File: config.mk
export PLATFORM = asap7
export DESIGN_NAME = rr_decoder_arbiter_flat
export DESIGN_NICKNAME = d
export VERILOG_FILES = /design/src/rtl/rr_decoder_arbiter_if.sv /design/src/rtl/rr_decoder_arbiter.sv /design/src/flat_wrapper.sv
export SDC_FILE = /design/constraint.sdc
export NUM_CORES = 1
export LEC_CHECK = 0
export BUFFER_PORTS_ARGS = -buffer_cell BUFx2_ASAP7_75t_R
export CAP_MARGIN = 20
export CELL_PAD_IN_SITES_DETAIL_PLACEMENT = 0
export CELL_PAD_IN_SITES_GLOBAL_PLACEMENT = 2
export CORE_MARGIN = 1.2
export CORE_UTILIZATION = 25
export CORNER = WC
export DETAILED_ROUTE_END_ITERATION = 6
export PLACE_DENSITY = 0.63
export SYNTH_ARGS = -nofsm -noshare
export SYNTH_HDL_FRONTEND = slang
export SYNTH_SLANG_ARGS = --single-unit
File: constraint.sdc
# times in ps, capacitances in fF
create_clock -name clk -period 500 [get_ports clk]
set_clock_uncertainty 15 [all_clocks]
set_input_delay 25 -clock clk [delete_from_list [all_inputs] [get_ports clk]]
set_output_delay 25 -clock clk [all_outputs]
set_load 1 [all_outputs]
File: src/rtl/rr_decoder_arbiter_if.sv
// Request/grant bundle shared between four requesters
// and the round-robin decoder arbiter.
interface rr_decoder_arbiter_if;
  logic [3:0] req;
  logic [1:0] sel;
  logic       en;
  logic [3:0] gnt;
  logic       busy;

  modport master (
    output req,
    input  sel,
    input  en,
    input  gnt,
    input  busy
  );

  modport slave (
    input  req,
    output sel,
    output en,
    output gnt,
    output busy
  );
endinterface

File: src/rtl/rr_decoder_arbiter.sv
// Round-robin owner of a 2-to-4 decoder group (A/E/D)
// with a bounded tenure per grant.
module rr_decoder_arbiter #(
  parameter int MAX_HOLD = 8,
  parameter int CNT_W    = 8
) (
  input logic                 clk,
  input logic                 rst_n,
  rr_decoder_arbiter_if.slave bus
);

  typedef enum logic {
    IDLE,
    GRANT
  } state_t;

  state_t           state_q, state_d;
  logic [1:0]       sel_q, sel_d;
  logic [1:0]       last_q, last_d;
  logic [CNT_W-1:0] cnt_q, cnt_d;
  logic [3:0]       gnt_q, gnt_d;

  logic [1:0] ptr;
  logic [1:0] win;
  logic [7:0] dbl;
  logic [3:0] rot;
  logic       any;
  logic       rel;

  assign ptr = (state_q == GRANT) ? sel_q : last_q;
  assign any = |bus.req;
  assign dbl = {bus.req, bus.req};

  // rot[j] is the candidate j+1 places after ptr; ptr itself is rot[3]
  always_comb begin
    rot = dbl[4'(3'(ptr) + 3'd1) +: 4];
    win = ptr;
    for (int j = 3; j >= 0; j--) begin
      if (rot[j]) win = ptr + 2'(j + 1);
    end
  end

  assign rel = !bus.req[sel_q] ||
               (cnt_q == CNT_W'(MAX_HOLD - 1));

  always_comb begin
    state_d = state_q;
    sel_d   = sel_q;
    last_d  = last_q;
    cnt_d   = cnt_q;
    unique case (state_q)
      IDLE: begin
        if (any) begin
          state_d = GRANT;
          sel_d   = win;
          cnt_d   = '0;
        end
      end
      GRANT: begin
        unique case (1'b1)
          rel && any: begin
            last_d = sel_q;
            sel_d  = win;
            cnt_d  = '0;
          end
          rel && !any: begin
            last_d  = sel_q;
            state_d = IDLE;
            cnt_d   = '0;
          end
          !rel: begin
            cnt_d = cnt_q + 1'b1;
          end
        endcase
      end
      default: state_d = IDLE;
    endcase
  end

  assign gnt_d = (state_d == GRANT) ? (4'b0001 << sel_d)
                                    : 4'b0000;

  always_ff @(posedge clk) begin
    if (!rst_n) begin
      state_q <= IDLE;
      sel_q   <= 2'd0;
      last_q  <= 2'd3;
      cnt_q   <= '0;
      gnt_q   <= 4'b0000;
    end else begin
      state_q <= state_d;
      sel_q   <= sel_d;
      last_q  <= last_d;
      cnt_q   <= cnt_d;
      gnt_q   <= gnt_d;
    end
  end

  assign bus.sel  = sel_q;
  assign bus.en   = (state_q == GRANT);
  assign bus.busy = (state_q == GRANT);
  assign bus.gnt  = gnt_q;

endmodule
File: src/flat_wrapper.sv
// flat-port wrapper written by rule: the top's interface ports become plain ports
module rr_decoder_arbiter_flat 
#(
  parameter int MAX_HOLD = 8,
  parameter int CNT_W    = 8
)
  (clk, rst_n, bus_req, bus_sel, bus_en, bus_gnt, bus_busy);
  rr_decoder_arbiter_if bus_i ();
  input logic clk;
  input logic rst_n;
  input wire logic [$bits(bus_i.req)-1:0] bus_req;
  output wire logic [$bits(bus_i.sel)-1:0] bus_sel;
  output wire logic [$bits(bus_i.en)-1:0] bus_en;
  output wire logic [$bits(bus_i.gnt)-1:0] bus_gnt;
  output wire logic [$bits(bus_i.busy)-1:0] bus_busy;
  assign bus_i.req = bus_req;
  assign bus_sel = bus_i.sel;
  assign bus_en = bus_i.en;
  assign bus_gnt = bus_i.gnt;
  assign bus_busy = bus_i.busy;
  rr_decoder_arbiter #(.MAX_HOLD(MAX_HOLD), .CNT_W(CNT_W)) u_core (.clk(clk), .rst_n(rst_n), .bus(bus_i));
endmodule
After elaboration in Yosys (flattened, before gate mapping)
Cells that the tools add are included.
Widths: inputs -> output; s select.
{"block": "totals", "reg_bits": 17, "inputBits": 6, "output_inout_bits": 8, "wordCells": 41}
{"block": "op_classes", "add_sub_neg": 5, "order_cmp": 1, "n_eq_ne": 2, "shifts": 2, "n_mux": 15, "bitwise": 1, "reduce_logical": 10}
{"operator": "$pmux 8 s2", "n": 2}
{"operator": "$mux 2", "n": 6}
{"operator": "$add 8x1->8 const B", "n": 1}
{"operator": "$eq 8x3->1 const B", "n": 1}
{"operator": "$mux 8", "n": 1}
{"operator": "$shiftx 8x5->3", "n": 1}
{"operator": "$add 2x2->2 const B", "n": 2}
{"operator": "$pmux 2 s2", "n": 1}
{"operator": "$reduce_and 2->1", "n": 2}
{"operator": "$reduce_or 4->1", "n": 1}
{"operator": "$shl 1x2->4 const A", "n": 1}
{"operator": "$add 2x1->3 const B", "n": 1}
{"operator": "$logic_not 1->1", "n": 3}
{"operator": "$lt 2x3->1 const B", "n": 1}
{"operator": "$mux 1", "n": 3}
{"operator": "$add 2x1->2 const B", "n": 1}
{"operator": "$bmux 1 s2", "n": 1}
{"operator": "$logic_and 1x1->1", "n": 2}
{"operator": "$ne 2x1->1 const B", "n": 1}
{"operator": "$pmux 1 s2", "n": 1}
{"operator": "$reduce_or 2->1", "n": 1}
{"operator": "$logic_or 1x1->1", "n": 1}
{"operator": "$not 1->1", "n": 1}

Longest topological paths before layout
Gate-level depths: netlist of run 1.
{"block": "logic_depth", "depth_word": 9, "mapped_depth": 7, "depth_no_buf": 6}

Worst setup path before layout of run 1
No wires, ideal clock.
{"block": "synth_timing", "path_kind": "register to register", "startpoint": "register u_core.cnt_q[0]", "endpoint": "register u_core.gnt_q[3] (netlist: u_core.bus.gnt[3])", "setup_ps": 29.9, "arrival_ps": 407.7, "t_required_ps": 455.1, "slack_ps": 47.3, "path_stages_with_launch": 8, "n_path_buf": 1, "period_less_slack_ps": 452.7, "cell_sequence": "DFFHQNx1 -> OR2x2 -> OR5x1 -> AND4x2 -> BUFx6f -> OR2x6 -> OR3x1 -> AOI22x1"}
{"block": "synth_via", "elab_chain_len": 6, "word_cells_on_any_way": 10, "cone_classes": "1 x eq/ne; 1 x shift; 4 x mux; 4 x reduce/logical"}
{"item": "start: declaration", "line_no": "rr_decoder_arbiter.sv:20", "source": "logic [CNT_W-1:0] cnt_q, cnt_d;"}
{"item": "start signal: assignment", "line_no": "rr_decoder_arbiter.sv:94", "source": "cnt_q <= cnt_d;"}
{"item": "$eq 8x3->1 *", "line_no": "rr_decoder_arbiter.sv:44", "source": "(cnt_q == CNT_W'(MAX_HOLD - 1));"}
{"item": "$logic_or 1x1->1 *", "line_no": "rr_decoder_arbiter.sv:43", "source": "assign rel = !bus.req[sel_q] ||"}
{"item": "$logic_and 1x1->1, on equally long branches", "line_no": "rr_decoder_arbiter.sv:61, rr_decoder_arbiter.sv:66"}
{"item": "$mux 2 / $mux 1 (equally long branches)", "line_no": "rr_decoder_arbiter.sv:60", "source": "unique case (1'b1)"}
{"item": "$pmux 2 s2 / $pmux 1 s2 (equally long branches)", "line_no": "rr_decoder_arbiter.sv:51", "source": "unique case (state_q)"}
{"item": "$shl 1x2->4 / $reduce_and 2->1 (equally long branches)"}
{"item": "end signal: assignment", "line_no": "rr_decoder_arbiter.sv:95", "source": "gnt_q <= gnt_d;"}
{"item": "end: declaration", "line_no": "rr_decoder_arbiter.sv:21", "source": "logic [3:0] gnt_q, gnt_d;"}
Every way passes the cells marked *; elsewhere a longest branch is shown, timed or not.
A chain may end at the register's enable or synchronous reset.

Final worst setup path of run 1
{"block": "layout_timing", "startpoint": "register u_core.cnt_q[1]", "endpoint": "register u_core.sel_q[0] (netlist: u_core.bus.sel[0])"}
{"block": "layout_via", "elab_chain_len": 5}
{"item": "$eq 8x3->1", "line_no": "rr_decoder_arbiter.sv:44"}
{"item": "$logic_or 1x1->1", "line_no": "rr_decoder_arbiter.sv:43"}
{"item": "$logic_and 1x1->1", "line_no": "rr_decoder_arbiter.sv:61", "source": "rel && any: begin"}
{"item": "$mux 2", "line_no": "rr_decoder_arbiter.sv:60"}
{"item": "$pmux 2 s2", "line_no": "rr_decoder_arbiter.sv:51"}
{"item": "end signal: assignment", "line_no": "rr_decoder_arbiter.sv:92", "source": "sel_q <= sel_d;"}
{"item": "end: declaration", "line_no": "rr_decoder_arbiter.sv:18", "source": "logic [1:0] sel_q, sel_d;"}
Every way passes these cells.

==> results.md, run 1 <==
- Clk sink count: 17
- Total track usage: 0.0352
- Synthesized net count: 136
- Initial drt markers: 6
- Post-detail-place hpwl: 237 microns
- Type of origin of the critical path: flip-flop
- Most frequent cells in the layout: BUFx2, INVx1, DFFHQNx1
- Post-synth top area cell: DFFHQNx1
- Fillers: 303
- Final Power: 85.7 uW
- Slew margin rel.: 0.636
- Mapped Avg Cell Area: 0.119 sq um
- Setup crit end kind: flip-flop
- Req. time, crit path: 535 ps
- Postcts setup bufs: 0
- Die area: 106 sq um
- Hold Path Origin: rst_n
- Routed Antenna Nets: 0
- Clock transition at the registers of the reported paths: 52 ps
- Initial Utilization: 0.262
- Post-synth top area share: 0.320
- H-tree levels: 1
- Core Area: 59.2 sq um
- Seq/Total Area, Yosys: 0.320
- Final setup fails: 0
- Routed wl M3: 152 microns
- Final Max Slew Viols: 0
- Worst Tran Pin Value: 117 ps
- Footprint of the multi-input gates: 9.10 sq um
- Seq cells post-synth: 17
- M4 WL post-DR: 10 microns
- # DRC: 0
- Ports: 14
- TritonRoute pass-1 iters: 2
- CTS tree: built
- Wire length per cell: 1.47 microns
- Crit-path max FO: 10
- Setup TNS: 0 ps
- Root buffer cell: BUFx2
- Total Wirelength: 298 microns
- Clk Latency, worst-skew pair: 68 ps
- Commonest non-fill, non-tap cell in the layout: BUFx2
- Clock tree buffer depth: 2
- WL M2: 130 microns
- Row count: 28
- I/O Buffers: 13
- Largest net degree at the start of global routing: 11
- Die H: 10.3 microns
- YS warnings: 1
- Top cells by area, synth: DFFHQNx1, AND2x2, AO21x1
- Nets: 154
- Synthesized cell area: 15.5 sq um
- PD cells: 4660 nW/um^2
- Vias: 1,128
- Crit path kind: reg -> reg
- Area delta synth->final: 18.6%
- Die Wd: 10.3 microns
- Final cycle utilization of the critical path: 0.941
- Status: finished, final reports clean
- CP startpoint: u_core.cnt_q[1]
- HP Class: in -> reg
- Final Critical Period: 470 ps
- Proportion of layout cells with a drive suffix above 1: 0.354
- Peak VDD IR: 834 uV
- Placed Instances: 197
- Critical path arrival: 505 ps
- First-pass GRT wire length: 499 microns
- LEAKAGE: 0.211 uW
- Pre-CTS setup slack: 32.9 ps
- Vias per inst: 5.56
- Fmax: 2130 MHz
- Synth cell types: 27
- FF-to-FF Start: u_core.cnt_q[1]
- Register area: 4.96 sq um
- Total gr overflow: 0
- Register-to-register setup slack: 30 ps
- Number of buffers created by CTS: 3
- Setup slack after layout: 29.7 ps
- Final Instance Count excl. Fillers: 203
- Placer Congestion: 0.547
- Ant. Diodes: 0
- RSZ-0062 raised after global routing: false
- Final Hold Violating Endpoints: 0
- Max-Cap Viols: 0
- Vias in the first global route: 1,100
- Mapped Cells: 130
registers in the layout, summed over array words and instances (netlist names):
| name | count |
|---|---|
| u_core.last_q | 2 |
| u_core.bus.sel | 2 |
| u_core.bus.busy | 1 |
| u_core.cnt_q | 8 |
| u_core.bus.gnt | 4 |
kinds of logic after synthesis:
logic type | Yosys count | share of synthesized area
buffers and inverters | 26 | 0.0931
and+or+nand+nor | 53 | 0.324
DFF | 17 | 0.320
AOI/OAI and AO/OA | 34 | 0.263
path summary, 6_finish.rpt:
check | to | cells past startpoint
setup / recovery | u_core.bus.sel[0] | 6
hold / removal | u_core.bus.sel[1] | 3
setup reg to reg | u_core.bus.sel[0] | 6
hold reg to reg | u_core.last_q[0] | 2
critical path, stage by stage (launching register included):
cell and delay (ps):
DFFHQNx1 106, OR2x2 50, OR5x1 87, AND4x2 57, NOR2x1 44, AO21x1 53
AND2x2 39
cells in the mapped netlist (all sizes together):
master,count
OR2,4
OR3,8
OR5,1
OA211,1
DFFHQN,17
OR4,1
AND4,3
NAND3,2
AND3,8
AO32,2
OAI21,2
NOR2,6
NAND2,9
AO22,4
AO21,11
AOI22,2
BUF,5
OAI22,1
AO211,3
OA21,4
AND2,11
INV,21
AOI21,4
area by class of cell:
cell class | instances | share of cell area
multi-input combinational | 87 | 0.495
sequential | 17 | 0.270
tap | 56 | 0.0888
timing repair buffer | 18 | 0.0714
inverter | 21 | 0.0523
clock buffer | 4 | 0.0230
stage by stage:
step,utilization,instance area (sq um),hold slack [ps]
finish,0.311,18.4,10.9
global route,0.311,18.4,5.74
CTS,0.311,18.4,8.78
detailed placement,0.301,17.8,58.9
global placement,0.301,17.8,58.9
floorplan,-,15.5,36.0
metal layers:
layer | GRT usage | share of wire | vias up
M5 | 0.00655 | 0.013 | 0
M2 | 0.0743 | 0.44 | 619
M6 | 0 | 0 | 0
M3 | 0.0758 | 0.51 | 24
M4 | 0.0123 | 0.034 | 10
M7 | 0 | 0 | -
M1 | - | - | 475
where the power goes:
part / internal [uW] / switching [uW] / leakage (uW) / total [uW]
sequential: 35.6 / 1.99 / 0.0464 / 37.7
combinational: 12.2 / 13.6 / 0.157 / 26.0
clock: 11.4 / 10.7 / 0.00707 / 22.0
repair_timing:
item                      CTS  global route
hold endpoints to repair    8             0
gates resized for setup     0             0
hold buffers                2             0
Power figures use the tool's default switching activity.
==> inputs of run 2 (changes only) <==
- ABC_AREA: not set -> 1
- CORE_UTILIZATION: 25 -> 37
- PLACE_DENSITY: 0.63 -> 0.84
==> results.md, run 2 <==
- Largest net degree at the start of global routing: 11 (unchanged)
- Synthesized net count: 171 (+26%)
- CTS tree: built
- Largest register FFs: 8 (unchanged)
- Number of buffers created by CTS: 3 (unchanged)
- Final Critical Period: 490 ps (+19.8 ps)
- Final cycle utilization of the critical path: 0.980 (+0.0396)
- # DRC: 0 (unchanged)
- Row count: 25 (-11%)
- Worst Tran Pin Value: 87.9 ps (-28.6 ps)
- Clk sink count: 17 (unchanged)
- Ys async rst share: 0 (unchanged)
- Total track usage: 0.0470 (+0.0117)
- CP startpoint: u_core.bus.busy
- Vias in the first global route: 1,300 (+18%)
- Routed Antenna Nets: 0 (unchanged)
- Area delta synth->final: 20.3%
- YS warnings: 1 (unchanged)
- Fillers: 251 (-17%)
- Die Wd: 9.49 microns (-7.6%)
- Req. time, crit path: 540 ps (+5 ps)
- Max-Cap Viols: 0 (unchanged)
- Mapped Avg Cell Area: 0.113 sq um (-5.4%)
- Die H: 9.49 microns (-7.6%)
- Ant. Diodes: 0 (unchanged)
- Register-to-register setup slack: 10 ps (-20 ps)
- Reg2reg path depth: 13 (+7)
- Clock tree buffer depth: 2 (unchanged)
- Initial drt markers: 16 (+10)
- LEAKAGE: 0.245 uW (+16%)
- Placer Congestion: 0.591 (+8.1%)
- Vias: 1,335 (+18%)
- Clk Latency, worst-skew pair: 67 ps (about the same)
- Final core occ: 0.473 (+0.162)
- FF-to-FF End: u_core.bus.sel[1]
- Wire length per cell: 1.35 microns (-8.1%)
- Proportion of layout cells with a drive suffix above 1: 0.301 (-0.0532)
- I/O Buffers: 13 (unchanged)
- Pre-CTS setup slack: -12.9 ps (-45.8 ps)
- Crit-path max FO: 6 (-4)
- RSZ-0062 raised after global routing: true
- Mapped Cells: 165 (+27%)
- Initial Utilization: 0.393 (+0.131)
- Top-count cell post-synth: INVx1
- FF-to-FF Start: u_core.bus.busy
- Simple-Gate Fraction of Synth Area: 0.305 (-0.0182)
- Synth cell types: 27 (unchanged)
- Total gr overflow: 0 (unchanged)
- Final Max Slew Viols: 0 (unchanged)
- Top reg by flops: u_core.cnt_q
- Crit path to: u_core.bus.sel[1]
- Fmax: 2040 MHz (-4.0%)
- TritonRoute pass-1 iters: 3 (+1)
- Final Hold Violating Endpoints: 0 (unchanged)
- Main combinational cell family by area after synthesis: simple AND/OR/NAND/NOR gates
- Nets: 200 (+30%)
- Slew margin rel.: 0.725 (+0.0894)
- Commonest non-fill, non-tap cell in the layout: INVx1
- Cell Area, Placed: 21.3 sq um (+20%)
- H-tree levels: 1 (unchanged)
- Most frequent cells in the layout: INVx1, BUFx2, DFFHQNx1
- Register area: 4.96 sq um (unchanged)
- Seq/Total Area, Yosys: 0.266 (-0.0536)
- Post-synth top area share: 0.266 (-0.0536)
- Seq cells post-synth: 17 (unchanged)
- Finished Cell Area: 22.4 sq um (+22%)
- Main synth FF type: DFFHQNx1
- Core Area: 47.4 sq um (-20%)
- Final setup fails: 0 (unchanged)
- Crit path kind: reg -> reg
- Post-synthesis xor/xnor area fraction: 0.0345 (+0.0345)
- First-pass GRT wire length: 557 microns (+12%)
- Post-synth top area cell: DFFHQNx1
- Setup slack after layout: 9.84 ps (-19.8 ps)
- Total Wirelength: 328 microns (+10%)
- Clock transition at the registers of the reported paths: 50 ps (-2 ps)
- Ports: 14 (unchanged)
- Status: finished, final reports clean
- Final Power: 162 uW (+89%)
- Vias per inst: 5.49 (-1.1%)
- Top cells by area, synth: DFFHQNx1, AOI21x1, INVx1
- Footprint of the multi-input gates: 11.3 sq um (+24%)
- Most frequent cells after synthesis: INVx1, DFFHQNx1, NAND2x1, AOI21x1, NOR2x1
- Adder-Cell Fraction of Synth Area: 0 (unchanged)
- Complex-gate fraction of the synthesized area: 0.265 (+0.00128)
- Die area: 90.1 sq um (-15%)
- Peak VDD IR: 1370 uV (+64%)
- Type of origin of the critical path: flip-flop
- Synthesized cell area: 18.6 sq um (+20%)
- HP Class: in -> reg
- Root buffer cell: BUFx2
- Setup crit end kind: flip-flop
- Critical path arrival: 530 ps (+25 ps)
- Post-detail-place hpwl: 281 microns (+18%)
- PD cells: 7220 nW/um^2 (+55%)
run 2: repair_timing:
item                                    4_1_cts  5_1_grt
endpoints found under the hold margin         7        0
endpoints found under the setup margin        6        9
cloned                                        0        0
pin swaps                                     0        8
resized for setup                             0        4
setup buffers                                 1        3
hold buffers                                  1        0
run 2: worst min-delay path by stage:
| stage | start | cells after the start | slack [ps] | end |
|---|---|---|---|---|
| 3_5_place_dp | rst_n | 2 | 65 | u_core.cnt_q[3] |
| 4_1_cts | rst_n | 3 | 9 | u_core.cnt_q[2] |
| 5_1_grt | rst_n | 3 | 7 | u_core.cnt_q[2] |
| 3_3_place_gp | rst_n | 2 | 65 | u_core.cnt_q[2] |
| 6_report | rst_n | 3 | 9 | u_core.cnt_q[2] |
| 2_1_floorplan | rst_n | 2 | 56 | u_core.cnt_q[6] |
run 2: layout make-up:
class | count | area share
flip-flops and latches | 17 | 0.221
multi-input cells | 104 | 0.505
clock buffers | 4 | 0.0189
well taps | 50 | 0.0651
repair buffers | 28 | 0.104
inverters | 40 | 0.0859
run 2: stage by stage:
step,TNS [ps],hold slack [ps],instances
detailed placement,-30.9,65.1,234
global route,-20.6,6.81,243
finish,0,9.29,243
CTS,0,8.56,240
floorplan,0,56.0,165
global placement,-10.2,64.9,234
run 2: report_power, final:
part	internal, uW	total [uW]	switching (uW)
registers	41.5	45.5	3.90
clock network	11.4	21.8	10.4
logic	41.7	94.4	52.5
run 2: cell families (layout without fill, tap and decap cells):
family                    Yosys count  count (layout)
xor gates and xnor gates            4               4
buffers and inverters              44              72
AOI/OAI and AO/OA                  43              43
and+or+nand+nor                    57              57
DFF                                17              17
run 2: worst max-delay path, stage by stage (launching register included):
cell and delay (ps):
DFFHQNx1 92, BUFx6f 39, NOR2x1 29, INVx3 19, NAND2x2 29, INVx3 21
OAI21x1 23, NAND2x2 23, NOR2x1 22, AOI21x1 21, XOR2x2 57, OAI21x1 21
NAND2x2 31, AND2x4 33
run 2: metal layers:
| metal | GRT usage | wire, microns |
|---|---|---|
| M2 | 0.0957 | 129 |
| M4 | 0.0151 | 15 |
| M6 | 0 | 0 |
| M7 | 0 | 0 |
| M5 | 0.0119 | 9 |
| M3 | 0.102 | 174 |
